File: src/rtl/alu_cmd_ctrl.sv
// Command/response front end for the 16-bit ALU: one operation in flight, registered outputs.
// Optional divide-by-zero rejection is enabled by defining ALU_CMD_DIV0_CHK_EN.
module alu_cmd_ctrl #(
    parameter int WIDTH   = 16,
    parameter int ALU_LAT = 1
) (
    input  logic             clk,
    input  logic             rst,
    input  logic             cmd_valid,
    output logic             cmd_ready,
    input  logic [3:0]       cmd_fun,
    input  logic [WIDTH-1:0] cmd_a,
    input  logic [WIDTH-1:0] cmd_b,
    output logic [WIDTH-1:0] alu_a,
    output logic [WIDTH-1:0] alu_b,
    output logic [3:0]       alu_fun,
    input  logic [WIDTH-1:0] alu_out,
    input  logic [4:0]       alu_flags,
    output logic             rsp_valid,
    input  logic             rsp_ready,
    output logic [WIDTH-1:0] rsp_data,
    output logic [4:0]       rsp_flags,
    output logic             rsp_err,
    output logic [1:0]       fsm_state
);

    // Handshakes: a transfer happens on a rising edge where valid and ready are both 1;
    // a source holds valid and its payload stable until that edge.

    localparam logic [1:0] S_IDLE = 2'b00;
    localparam logic [1:0] S_WAIT = 2'b01;
    localparam logic [1:0] S_RESP = 2'b10;

    localparam logic [3:0] FUN_NOP = 4'b1111;
    localparam logic [3:0] FUN_DIV = 4'b0011;

    logic [1:0] state;
    logic [2:0] cnt;
    logic       div0_q;
    logic       div0_cmd;

`ifdef ALU_CMD_DIV0_CHK_EN
    assign div0_cmd = (cmd_fun == FUN_DIV) && (cmd_b == '0);
`else
    assign div0_cmd = 1'b0;
`endif

    assign fsm_state = state;

    always_ff @(posedge clk or posedge rst) begin
        if (rst) begin
            state     <= S_IDLE;
            cnt       <= '0;
            div0_q    <= 1'b0;
            cmd_ready <= 1'b1;
            alu_a     <= '0;
            alu_b     <= '0;
            alu_fun   <= FUN_NOP;
            rsp_valid <= 1'b0;
            rsp_data  <= '0;
            rsp_flags <= '0;
            rsp_err   <= 1'b0;
        end else begin
            case (state)
                S_IDLE: begin
                    if (cmd_valid) begin
                        cmd_ready <= 1'b0;
                        state     <= S_WAIT;
                        if (div0_cmd) begin
                            // Rejected command: ALU untouched, response on the next edge.
                            div0_q <= 1'b1;
                            cnt    <= '0;
                        end else begin
                            div0_q  <= 1'b0;
                            alu_a   <= cmd_a;
                            alu_b   <= cmd_b;
                            alu_fun <= cmd_fun;
                            cnt     <= 3'(ALU_LAT);
                        end
                    end
                end
                S_WAIT: begin
                    if (cnt == 3'd0) begin
                        state     <= S_RESP;
                        rsp_valid <= 1'b1;
                        alu_fun   <= FUN_NOP;
                        rsp_err   <= div0_q;
                        if (div0_q) begin
                            rsp_data  <= '1;
                            rsp_flags <= 5'b01000;
                        end else begin
                            rsp_data  <= alu_out;
                            rsp_flags <= alu_flags;
                        end
                    end else begin
                        cnt <= cnt - 3'd1;
                    end
                end
                S_RESP: begin
                    if (rsp_ready) begin
                        rsp_valid <= 1'b0;
                        cmd_ready <= 1'b1;
                        state     <= S_IDLE;
                    end
                end
                default: begin
                    state     <= S_IDLE;
                    cmd_ready <= 1'b1;
                    rsp_valid <= 1'b0;
                end
            endcase
        end
    end

endmodule

File: config.mk
export PLATFORM = asap7
export DESIGN_NAME = alu_cmd_ctrl
export DESIGN_NICKNAME = d
export VERILOG_FILES = /design/src/rtl/alu_cmd_ctrl.sv
export SDC_FILE = /design/constraint.sdc
export NUM_CORES = 1
export LEC_CHECK = 0
export ABC_AREA = 1
export BUFFER_PORTS_ARGS = -buffer_cell BUFx2_ASAP7_75t_R
export CAP_MARGIN = 20
export CORE_UTILIZATION = 45
export CORNER = BC
export DETAILED_ROUTE_END_ITERATION = 10
export MAX_ROUTING_LAYER = M5
export PLACE_DENSITY = 0.74
export SYNTH_ARGS = -nofsm -noshare
export SYNTH_HDL_FRONTEND = slang
export SYNTH_SLANG_ARGS = --single-unit
File: constraint.sdc
# times in ps, capacitances in fF
create_clock -name clk -period 297 [get_ports clk]
set_input_delay 14.85 -clock clk [delete_from_list [all_inputs] [get_ports clk]]
set_output_delay 14.85 -clock clk [all_outputs]
set_load 10 [all_outputs]
[Word level (Yosys, flattened, before mapping)]
Index checks and enable logic that the tools add are counted.
Storage, ports and cells
  output and inout port bits: 62
  flip-flop bits (word level): 64
  input port bits: 61
  logic and storage cells: 44
Operators by class
  bitwise logic cells: 2
  $add $sub $neg: 1
  eq/ne operators: 6
  reduce and logical (&&, ||, !) cells: 10
  multiplexer cells: 16
Operators with widths (number)
  $reduce_and 3->1: 5
  $mux 4: 2
  $ne 2x2->1 const B: 4
  $pmux 4 s2: 1
  $mux 2: 3
  $mux 3: 2
  $pmux 1 s3: 2
  $pmux 2 s3: 1
  $pmux 3 s2: 1
  $mux 1: 4
  $reduce_and 2->1: 2
  $logic_not 3->1: 1
  $sub 3x1->3 const B: 1
  $eq 2x1->1 const B: 1
  $eq 2x2->1 const B: 1
  $logic_not 2->1: 1
  $not 1->1: 2
  $reduce_bool 2->1: 1

[Depth between registers and ports, before layout]
Gate-level depths: netlist of the first run.
  depth in word-level cells: 3
  mapped depth: 6
  gate-level depth less buffers: 5

[Least setup slack after synthesis of the first run]
Ideal clock, no wire load.
  kind: reg2reg
  from: register state[1] (netlist: fsm_state[1])
  to: register rsp_data[1]
  cell stages (with the launch flop): 7
  path buffers: 1
  data arrival time: 162.1 ps
  slack: 119.9 ps
  period minus slack after synthesis: 177.1 ps
  required time: 282.0 ps
  library setup time: 15.0 ps
  cell sequence: DFFASRHQNx1 INVx5 NOR2x2 NAND2x2 BUFx12f NAND2x1 OAI21x1
On the way
  word-level cells in the longest chain between the ends: 2
Ends and longest elaborated chain
  start, declared: RTL line 37  | logic [1:0] state;
  start signal, assigned: RTL line 52  | state <= S_IDLE;
  start signal, assigned: RTL line 68  | state <= S_WAIT;
  start signal, assigned: RTL line 84  | state <= S_RESP;
  $eq 2x1->1: RTL line 64  | case (state)
  $reduce_and 2->1 (no line)
  end signal, assigned: RTL line 92  | rsp_data <= alu_out;
  end, declared: RTL line 21  | output logic [WIDTH-1:0] rsp_data,
Every way passes these cells.
A chain may end at the register's enable or synchronous reset.

[Worst setup path in the final report of the first run]
  from: register state[1] (netlist: fsm_state[1])
  to: register rsp_data[12]
The elaborated chain is that of the path after synthesis.

==> results by group, run 1 <==
Drt
  – Via count: 3578
  – Residual DRC count: 0
  – Initial DRC count: 63
  – Drt wl/cell: 1.421 um
  – Routed Antenna Nets: 0
  – Vias/cell: 5.216
  – First-pass detailed-route iteration total: 3
  – Drt total wl: 975 um

STA
  – Tmin final: 201.5 ps
  – Setup TNS Final: 0 ps
  – Max Fclk: 4962 MHz
  – Hold Vio Cnt, Final: 0
  – Worst slew pin tran: 160.5 ps
  – WHS: 1.471 ps
  – Final Setup Violations: 0
  – Tcrit/Tclk final: 67.86%
  – Unrepaired setup endpoints after global routing: false
  – Relative slew slack: 49.85%
  – Fin. max-slew vios: 0
  – Setup ws final: 95.46 ps
  – Worst clock skew: 3.539 ps

Synth
  – Avg Cell Area, Syn: 0.1426 um2
  – Asr flop ratio synth: 100.0%
  – Mapped cell area: 43.48 um2
  – FF+latch count, synth: 64
  – Top cell type's share of synthesized area: 55.80%
  – Compound-cell area share of the yosys netlist: 15.86%
  – Post-synth top cells: INVx1 (85), DFFASRHQNx1 (64), AND2x2 (33), AO21x1 (33), NAND2x1 (26)
  – Simple-gate portion of the synthesized area: 16.00%
  – Top-count cell post-synth: INVx1
  – Sequential-to-total area share from yosys stat: 55.80%
  – Synth area leaders: DFFASRHQNx1 (56%), INVx1 (8.6%), OAI21x1 (6.7%)
  – Mapped Cells: 305
  – Distinct cells, synth: 21
  – Synth area leader: DFFASRHQNx1
  – Xor/xnor share of the synthesized area: 0%
  – Adder-Cell Fraction of Synth Area: 0%
  – Synth Flop Type: DFFASRHQNx1
  – YS warnings: 1
  – Main combinational cell family by area after synthesis: simple AND/OR/NAND/NOR gates

Clock network
  – Post-CTS setup buffer count: 0
  – Root Buffer: BUFx2
  – Clk Latency, worst-skew pair: 44 ps
  – Clock H-tree levels: 3
  – TritonCTS clock tree: built
  – Max Root-Sink Buffers: 2
  – Clock-pin slew of the registers on the worst-case setup and hold paths: 25 ps
  – Number of CTS-inserted buffers: 9
  – # clock sinks: 64

Place
  – RePlAce Congestion: 0.5586
  – Post-DP Area: 56.18 um2
  – Port-buffer cells: 121
  – Setup WS pre-CTS: 104.0 ps
  – Post-DP HPWL: 666.1 um

Power
  – Switching Fraction: 51.03%
  – Share of power burned in registers: 27.1%
  – Net Switching: 1.160 mW
  – Clock Power Share: 10.3%
  – Internal power: 1.113 mW
  – PD cells: 34250 mW/mm2
  – Pleak: 30.62 nW
  – Comb power frac: 62.6%
  – Worst VDD drop: 10.15 mV

Critical path
  – Critical path arrival: 231 ps
  – Crit Path Max Fanout: 21
  – Worst Setup End Kind: register
  – Type of origin of the critical path: register
  – Crit path to: rsp_data[12]$_DFFE_PP0P_
  – Worst R2R Start: fsm_state[1]$_DFFE_PP0P_
  – RR Endpoint: rsp_data[12]$_DFFE_PP0P_
  – Reg2Reg Depth: 6
  – Critical Path RT: 326 ps
  – Reg2reg setup slack: 95 ps
  – Critical path class: register to register
  – CP startpoint: fsm_state[1]$_DFFE_PP0P_

Floorplan
  – Die width: 11.83 um
  – Die Span Y: 11.83 um
  – DIE AREA: 139.9 um2
  – Starting density of the core: 45.76%
  – Area of the core: 95.00 um2
  – I/O pin count: 123
  – Site row count: 36

Global routing
  – First-pass GRT wire length: 1605 um
  – Number of global-route vias before repair: 3770
  – GRT Total Usage: 11.63%
  – Largest net degree at the start of global routing: 46
  – Remaining Overflow, GRT: 0

Finish
  – Nets: 670
  – Share of layout cells above drive strength 1: 49.02%
  – Fin util: 69.84%
  – Fin area: 66.35 um2
  – Filler cells: 503
  – N_diodes: 0
  – Area growth syn-to-layout: 52.61%

Status
  – Status: finished, final reports clean

Hold path
  – Hold_sp: alu_out[9]
  – Hold Crit Class: input pin to register

Job
  – Max Cap Viol: 0
## worst min-delay path by stage
stage,cells after the start,slack (ps),end
floorplan,2,15,rsp_data[3]$_DFFE_PP0P_
global placement,3,28,rsp_data[13]$_DFFE_PP0P_
detailed placement,3,28,rsp_flags[1]$_DFFE_PP0P_
CTS,5,1,rsp_flags[1]$_DFFE_PP0P_
global route,5,0.3,rsp_flags[1]$_DFFE_PP0P_
finish,5,1,rsp_data[9]$_DFFE_PP0P_
## power by group through the flow
stage	clock [mW]	combinational, mW	sequential [mW]
2_1_floorplan	0	1.18	0.619
3_3_place_gp	0	1.38	0.622
3_5_place_dp	0	1.39	0.625
4_1_cts	0.237	1.43	0.615
5_1_grt	0.246	1.47	0.623
6_report	0.234	1.42	0.615
## final cells by class
class | instances | area, um2 | area share, %
clock inverter | 1 | 0.07290 | 0.1099
timing repair buffer | 242 | 17.76 | 26.76
inverter | 87 | 3.893 | 5.867
tie | 65 | 2.843 | 4.285
sequential | 64 | 24.26 | 36.56
multi-input combinational | 140 | 13.85 | 20.87
tap | 72 | 2.100 | 3.164
clock buffer | 15 | 1.575 | 2.373
## worst max-delay path, stage by stage (launching register included)
cell and delay, ps:
DFFASRHQNx1 63, INVx5 12, NOR2x2 15, NAND2x2 35, BUFx6f 30, NAND2x1 13, OAI21x1 7
## flip-flops by register name, indices dropped and copies added, names as in the netlist
register and flops:
rsp_flags 5, alu_fun 4, rsp_valid 1, alu_b 16, fsm_state 2, alu_a 16
rsp_data 16, cmd_ready 1, cnt 3
## per-layer routing
layer	up-vias	global-route usage (%)	wire length [um]
M5	0	5.602	100
M1	1432	-	-
M2	1852	16.48	310
M6	0	-	0
M3	198	19.56	497
M7	-	-	0
M4	96	1.890	66
## stage by stage
stage / power [mW] / cells
after global placement: 2.001 / 553
after floorplan: 1.799 / 368
final: 2.273 / 686
after global routing: 2.341 / 686
after detailed placement: 2.016 / 553
after CTS: 2.279 / 685
## placed cells by master, fill, tap and decap left out
cell and instances:
INVx3 1, DFFASRHQNx1 64, AOI21x1 7, BUFx12 3, OAI21x1 25, NOR2x1 4, TIEHIx1 64, NAND3x1 3
BUFx6f 1, INVx1 84, NAND2x2 4, NAND2x1 26, AND2x2 33, INVx5 1, OR3x1 1, AO21x1 33
AOI211x1 1, OA21x2 1, TIELOx1 1, BUFx3 3, BUFx2 250, NOR2x2 2, INVx2 2
## cells by family (layout without fill, tap and decap cells)
kind of cell	count (synthesis)	in the layout
buffers and inverters	99	345
AND/OR/NAND/NOR	73	73
AO/OA/AOI/OAI	67	67
flip-flops	64	64
other	2	65
## what timing repair did
action                                  in CTS  in global routing
endpoints found under the hold margin       60                  3
hold buffers                               116                  1
endpoints found under the setup margin       0                  0
resized for setup                            0                  0
No activity file was read; power rests on OpenSTA's default activity.
==> inputs of run 2 (changes only) <==
--- a/config.mk
+++ b/config.mk
@@ -12,7 +12,7 @@
 export CORNER = BC
 export DETAILED_ROUTE_END_ITERATION = 10
 export MAX_ROUTING_LAYER = M5
-export PLACE_DENSITY = 0.74
+export PLACE_DENSITY = 0.77
 export SYNTH_ARGS = -nofsm -noshare
 export SYNTH_HDL_FRONTEND = slang
 export SYNTH_SLANG_ARGS = --single-unit
==> constraint.sdc (replaced) <==
# times in ps, capacitances in fF
create_clock -name clk -period 180 [get_ports clk]
set_input_delay 9 -clock clk [delete_from_list [all_inputs] [get_ports clk]]
set_output_delay 9 -clock clk [all_outputs]
set_load 10 [all_outputs]
==> run 2 against run 1 <==
Net effect:
- clock power increased by 71%
- design area rose by 7.5%
- register-to-register slack lost 94 ps
- clock skew decreased by 0.45 ps
- first-iteration DRC count is 19% higher
- global-route usage rose by 0.11 points
- die area did not move
- power increased by 76%
- sequential power is 64% higher
- combinational power increased by 82%
- count of clock-buffer cells in the layout unchanged
- non-clock buffer count is 64 higher
- largest cell class unchanged
- highest routed layer unchanged
==> results by group, run 2 (same netlist as run 1, synthesis figures left out) <==
Power
  – Internal power: 2.014 mW
  – Clock Power Share: 10.0%
  – Power consumption: 3.990 mW
  – Worst VDD drop: 17.99 mV
  – Pleak: 33.96 nW
  – Switching Fraction: 49.52%
  – Share of power burned in registers: 25.3%
  – Net Switching: 1.976 mW
  – Comb power frac: 64.7%
  – PD cells: 55920 mW/mm2

Drt
  – DRT M2 WL: 332 um
  – Top sig layer: M5
  – Routed Antenna Nets: 0
  – First-pass detailed-route iteration total: 3
  – M3 Wirelength: 556 um
  – Drt wl/cell: 1.416 um
  – Drt total wl: 1062 um
  – Routed wl M4: 75 um
  – Via count: 3904
  – Vias/cell: 5.205
  – Initial DRC count: 75
  – Residual DRC count: 0

Place
  – Post-DP HPWL: 656.2 um
  – Setup WS pre-CTS: 15.99 ps
  – Port-buffer cells: 121
  – Post-DP Area: 56.64 um2
  – RePlAce Congestion: 0.5663

STA
  – Setup TNS Final: 0 ps
  – Hold Vio Cnt, Final: 0
  – Final Setup Violations: 0
  – Setup ws final: 1.076 ps
  – WHS: 4.964 ps
  – Worst slew pin tran: 84.26 ps
  – Relative slew slack: 73.67%
  – Tcrit/Tclk final: 99.40%
  – Fin. max-slew vios: 0
  – Max Fclk: 5589 MHz
  – Worst clock skew: 3.088 ps
  – Tmin final: 178.9 ps

Critical path
  – Critical path arrival: 210 ps
  – Critical path's slowest cell: DFFASRHQNx1
  – Worst Setup End Kind: register
  – CP Cell Sequence: NAND3x1, BUFx6f, AND2x2, AO21x1, BUFx2
  – Reg2Reg Depth: 5
  – Critical path class: register to register
  – Critical Path RT: 212 ps
  – Crit-path max cell delay: 56 ps
  – Crit Path Max Fanout: 40
  – Type of origin of the critical path: register

Floorplan
  – DIE AREA: 139.9 um2
  – Die width: 11.83 um
  – Die Span Y: 11.83 um
  – Starting density of the core: 45.76%
  – Area of the core: 95.00 um2
  – Site row count: 36
  – I/O pin count: 123

Finish
  – Share of layout cells above drive strength 1: 53.83%
  – Most common cell after layout, fill and taps aside: BUFx2
  – Fin area: 71.35 um2
  – N_diodes: 0
  – Area growth syn-to-layout: 64.12%
  – Filler cells: 450
  – Sequential Area: 24.26 um2
  – Nets: 734
  – Most frequent cells in the layout: BUFx2 (307), INVx1 (84), DFFASRHQNx1 (64), TIEHIx1 (64)
  – Multi-input combinational cell area: 13.85 um2
  – Largest regs: alu_a x16, alu_b x16, rsp_data x16

Global routing
  – Number of global-route vias before repair: 3851
  – First-pass GRT wire length: 1620 um
  – Remaining Overflow, GRT: 0
  – Largest net degree at the start of global routing: 41
  – GRT Total Usage: 11.73%

Clock network
  – TritonCTS clock tree: built
  – Max Root-Sink Buffers: 2
  – Post-CTS sizing: 0
  – Clock H-tree levels: 3
  – Number of CTS-inserted buffers: 9
  – Root Buffer: BUFx2
  – Clk Latency, worst-skew pair: 44 ps
  – Clock-pin slew of the registers on the worst-case setup and hold paths: 21 ps
  – # clock sinks: 64

Job
  – Max Cap Viol: 0

Hold path
  – Hold Crit Class: input pin to register
  – Hold path depth: 5

Status
  – Status: finished, final reports clean
-- run 2: through the flow --
step / std cells / util, %
floorplan: 368 / -
global placement: 557 / 59.62
detailed placement: 557 / 59.62
CTS: 690 / 70.43
global route: 750 / 75.11
finish: 750 / 75.11
-- run 2: area by class of cell --
type / count / share of cell area [%]
flip-flops and latches: 64 / 34.00
repair buffers: 306 / 31.77
multi-input cells: 140 / 19.41
inverters: 87 / 5.456
tie cells: 65 / 3.984
well taps: 72 / 2.942
clock buffers: 15 / 2.329
clock inverters: 1 / 0.1022
-- run 2: worst paths after layout --
path	startpoint	endpoint	slack [ps]
max in group asynchronous	rst	alu_a[8]$_DFFE_PP0P_	139
worst min-delay path	rsp_ready	fsm_state[1]$_DFFE_PP0P_	5
min in group asynchronous	rst	rsp_data[4]$_DFFE_PP0P_	6
worst min register to register	rsp_valid$_DFFE_PP0P_	rsp_valid$_DFFE_PP0P_	40
worst max-delay path	fsm_state[0]$_DFFE_PP0P_	alu_b[2]$_DFFE_PP0P_	1
worst max register to register	fsm_state[0]$_DFFE_PP0P_	alu_b[2]$_DFFE_PP0P_	1
-- run 2: repair_timing --
| action | 4_1_cts | 5_1_grt |
|---|---|---|
| setup endpoints to repair | 0 | 17 |
| hold endpoints to repair | 70 | 22 |
| setup buffers | 0 | 1 |
| hold buffers | 117 | 59 |
-- run 2: per-layer routing --
metal  track usage (%)  vias to the layer above
M1                   -                     1560
M2               16.74                     2012
M3               19.45                      230
M4               1.977                      102
M5               5.843                        0
M6                   -                        0
M7                   -                        -
-- run 2: power groups by stage --
stage	combinational [mW]	sequential, mW	clock [mW]
6_report	2.58	1.01	0.401
5_1_grt	2.67	1.02	0.421
4_1_cts	2.45	1.01	0.401
3_5_place_dp	2.31	1.03	0
3_3_place_gp	2.29	1.03	0
2_1_floorplan	1.95	1.02	0
-- run 2: critical path, delay by kind of cell (launching register included) --
family,cells,cell delay (ps)
flip-flops,1,56
AO/OA/AOI/OAI,1,11
AND/OR/NAND/NOR,2,45
buffers and inverters,2,40
==> inputs of run 3 (changes only) <==
==> config.mk (replaced) <==
export PLATFORM = asap7
export DESIGN_NAME = alu_cmd_ctrl
export DESIGN_NICKNAME = d
export VERILOG_FILES = /design/src/rtl/alu_cmd_ctrl.sv
export SDC_FILE = /design/constraint.sdc
export NUM_CORES = 1
export LEC_CHECK = 0
export BUFFER_PORTS_ARGS = -buffer_cell BUFx2_ASAP7_75t_R
export CAP_MARGIN = 20
export CORE_UTILIZATION = 46
export CORNER = BC
export DETAILED_ROUTE_END_ITERATION = 10
export MAX_ROUTING_LAYER = M5
export PLACE_DENSITY = 0.78
export SYNTH_ARGS = -nofsm -noshare
export SYNTH_HDL_FRONTEND = slang
export SYNTH_SLANG_ARGS = --single-unit
==> run 3 against run 2 <==
Net effect:
- the run now ends with setup timing unresolved
- area after synthesis is 2.9% lower
- non-clock buffer count up 4
- highest routed layer unchanged
- power down 2.7%
- critical endpoint is now alu_b[15]$_DFFE_PP0P_
- synthesized cell count shrank 7.2%
- first-iteration DRC count grew 37%
- worst hold slack worse by 3.8 ps
==> results by group, run 3 <==
Clock network
  – Clk Latency, worst-skew pair: 44 ps
  – TritonCTS clock tree: built
  – Clock H-tree levels: 3
  – Root Buffer: BUFx2
  – Clock-pin slew of the registers on the worst-case setup and hold paths: 23 ps
  – # clock sinks: 64
  – Max Root-Sink Buffers: 2
  – Number of CTS-inserted buffers: 9

Global routing
  – M2 usage in global routing: 19.38%
  – GRT Total Usage: 11.94%
  – Gr busiest metal: M2
  – M3 usage: 18.87%
  – M4 GRT Util: 2.943%
  – First-pass GRT wire length: 1596 um
  – Remaining Overflow, GRT: 0
  – Number of global-route vias before repair: 3618
  – Largest net degree at the start of global routing: 41

Synth
  – Mapped Cells: 283
  – Distinct cells, synth: 21
  – Synth area leaders: DFFASRHQNx1 (57%), OA21x2 (15%), NAND2x1 (11%)
  – Synth area leader: DFFASRHQNx1
  – FF+latch count, synth: 64
  – Avg Cell Area, Syn: 0.1491 um2
  – Top cell type's share of synthesized area: 57.48%
  – Top-count cell post-synth: INVx1
  – Mapped cell area: 42.21 um2
  – Post-synth top cells: INVx1 (65), DFFASRHQNx1 (64), OA21x2 (60), NAND2x1 (55)
  – Synth Flop Type: DFFASRHQNx1
  – YS warnings: 1
  – Asr flop ratio synth: 100.0%
  – Sequential-to-total area share from yosys stat: 57.48%

Finish
  – Share of layout cells above drive strength 1: 60.37%
  – Non-Filler Instances: 726
  – Nets: 712
  – Most common cell after layout, fill and taps aside: BUFx2
  – Most frequent cells in the layout: BUFx2 (306), INVx1 (64), DFFASRHQNx1 (64), TIEHIx1 (64), OA21x2 (60)
  – N_diodes: 0
  – Largest regs: alu_a x16, alu_b x16, rsp_data x16
  – Area growth syn-to-layout: 67.05%
  – Fin area: 70.51 um2

Power
  – Net Switching: 1.859 mW
  – Comb power frac: 60.5%
  – Switching Fraction: 47.88%
  – Share of power burned in registers: 29.3%
  – Clock Power Share: 10.2%
  – Pleak: 36.19 nW
  – PD cells: 55070 mW/mm2
  – Worst VDD drop: 18.67 mV
  – Power consumption: 3.883 mW
  – Internal power: 2.024 mW

STA
  – Final Setup Violations: 9
  – Fin. max-slew vios: 0
  – WHS: 1.157 ps
  – Setup ws final: -3.483 ps
  – Worst clock skew: 3.040 ps
  – Max Fclk: 5450 MHz
  – Tcrit/Tclk final: 101.9%
  – Hold Vio Cnt, Final: 0
  – Worst slew pin tran: 82.10 ps
  – Setup TNS Final: -14.28 ps
  – Unrepaired setup endpoints after global routing: true
  – Relative slew slack: 74.34%
  – Tmin final: 183.5 ps

Floorplan
  – Starting density of the core: 47.00%
  – Site row count: 35
  – Die Span Y: 11.58 um
  – DIE AREA: 134.1 um2
  – I/O pin count: 123
  – Die width: 11.58 um
  – Area of the core: 89.81 um2

Place
  – Port-buffer cells: 121
  – Dpl cells: 535
  – Post-DP Area: 55.43 um2
  – RePlAce Congestion: 0.5834
  – Post-DP HPWL: 657.3 um

Status
  – Failing checks: setup timing
  – Status: finished with violations

Critical path
  – Worst Setup End Kind: register
  – Critical path class: register to register
  – Crit Path Max Fanout: 40
  – Critical path arrival: 216 ps
  – Critical Path RT: 212 ps
  – Type of origin of the critical path: register

Job
  – Max Cap Viol: 0

Hold path
  – Hold Crit Class: input pin to register

Drt
  – First-pass detailed-route iteration total: 4
  – Drt total wl: 1124 um
  – Via count: 3953
  – Residual DRC count: 0
  – Initial DRC count: 103
  – Routed Antenna Nets: 0
  – Drt wl/cell: 1.548 um
  – Vias/cell: 5.445
[run 3: cell count changes in the layout (fill, tap and decap cells not counted), moves of 3 or more]
cell	delta
INVx1	-20
BUFx3	+5
AND2x2	-32
OA21x2	+59
OAI21x1	-25
NOR2x1	-3
AO21x1	-30
OR3x1	+3
AOI21x1	-6
NAND2x1	+24
[run 3: logic make-up after synthesis]
logic type             Yosys count  synth area share [%]
flip-flops                      64                 57.48
AND/OR/NAND/NOR                 67                 14.61
buffers and inverters           83                 11.40
AO/OA/AOI/OAI                   67                 16.30
other                            2                0.2073
[run 3: final cells by class]
cell class | count | area (um2)
Clock inverter | 1 | 0.07290
Clock buffer | 15 | 1.662
Tie cell | 65 | 2.843
Fill cell | 387 | 19.30
Multi-Input combinational cell | 134 | 13.36
Sequential cell | 64 | 24.26
Timing Repair Buffer | 310 | 23.27
Inverter | 67 | 3.003
Tap cell | 70 | 2.041
[run 3: layer usage]
metal,vias up,wire [um]
M1,1521,-
M2,2073,368
M3,286,591
M4,73,108
M5,0,55
M6,0,0
M7,-,0
[run 3: final timing paths]
| kind | from | end | slack (ps) | cells after the start |
|---|---|---|---|---|
| max in group asynchronous | rst | rsp_flags[1]$_DFFE_PP0P_ | 102 | 6 |
| setup reg to reg | fsm_state[0]$_DFFE_PP0P_ | alu_b[15]$_DFFE_PP0P_ | -3 | 6 |
| hold / removal | rsp_ready | cmd_ready$_DFFE_PP1P_ | 1 | 5 |
| setup / recovery | fsm_state[0]$_DFFE_PP0P_ | alu_b[15]$_DFFE_PP0P_ | -3 | 6 |
| min in group asynchronous | rst | alu_a[13]$_DFFE_PP0P_ | 13 | 5 |
| hold reg to reg | rsp_valid$_DFFE_PP0P_ | rsp_valid$_DFFE_PP0P_ | 47 | 2 |
[run 3: repair_timing]
action,CTS,global route
setup endpoints to repair,0,16
endpoints found under the hold margin,83,44
resized for setup,0,12
setup buffers,0,0
hold buffers,111,64
[run 3: power by group through the flow]
stage | clock network [mW] | logic (mW) | registers, mW
after global routing | 0.415 | 2.42 | 1.15
after floorplan | 0 | 1.80 | 1.11
final | 0.398 | 2.35 | 1.14
after CTS | 0.401 | 2.26 | 1.12
after global placement | 0 | 2.12 | 1.14
after detailed placement | 0 | 2.14 | 1.14
[run 3: worst max-delay path: stages (launching register included)]
cell         delay (ps)
DFFASRHQNx1          55
INVx3                10
OR3x2                32
BUFx12f              20
NAND2x2              13
OA21x2               16
BUFx2                13
[run 3: stage by stage]
| step | setup slack, ps | utilization, % |
|---|---|---|
| 2_1_floorplan | 4.879 | - |
| 3_3_place_gp | 8.186 | 61.72 |
| 3_5_place_dp | 4.477 | 61.72 |
| 4_1_cts | 0.3396 | 72.66 |
| 5_1_grt | -6.313 | 78.51 |
| 6_report | -3.483 | 78.51 |
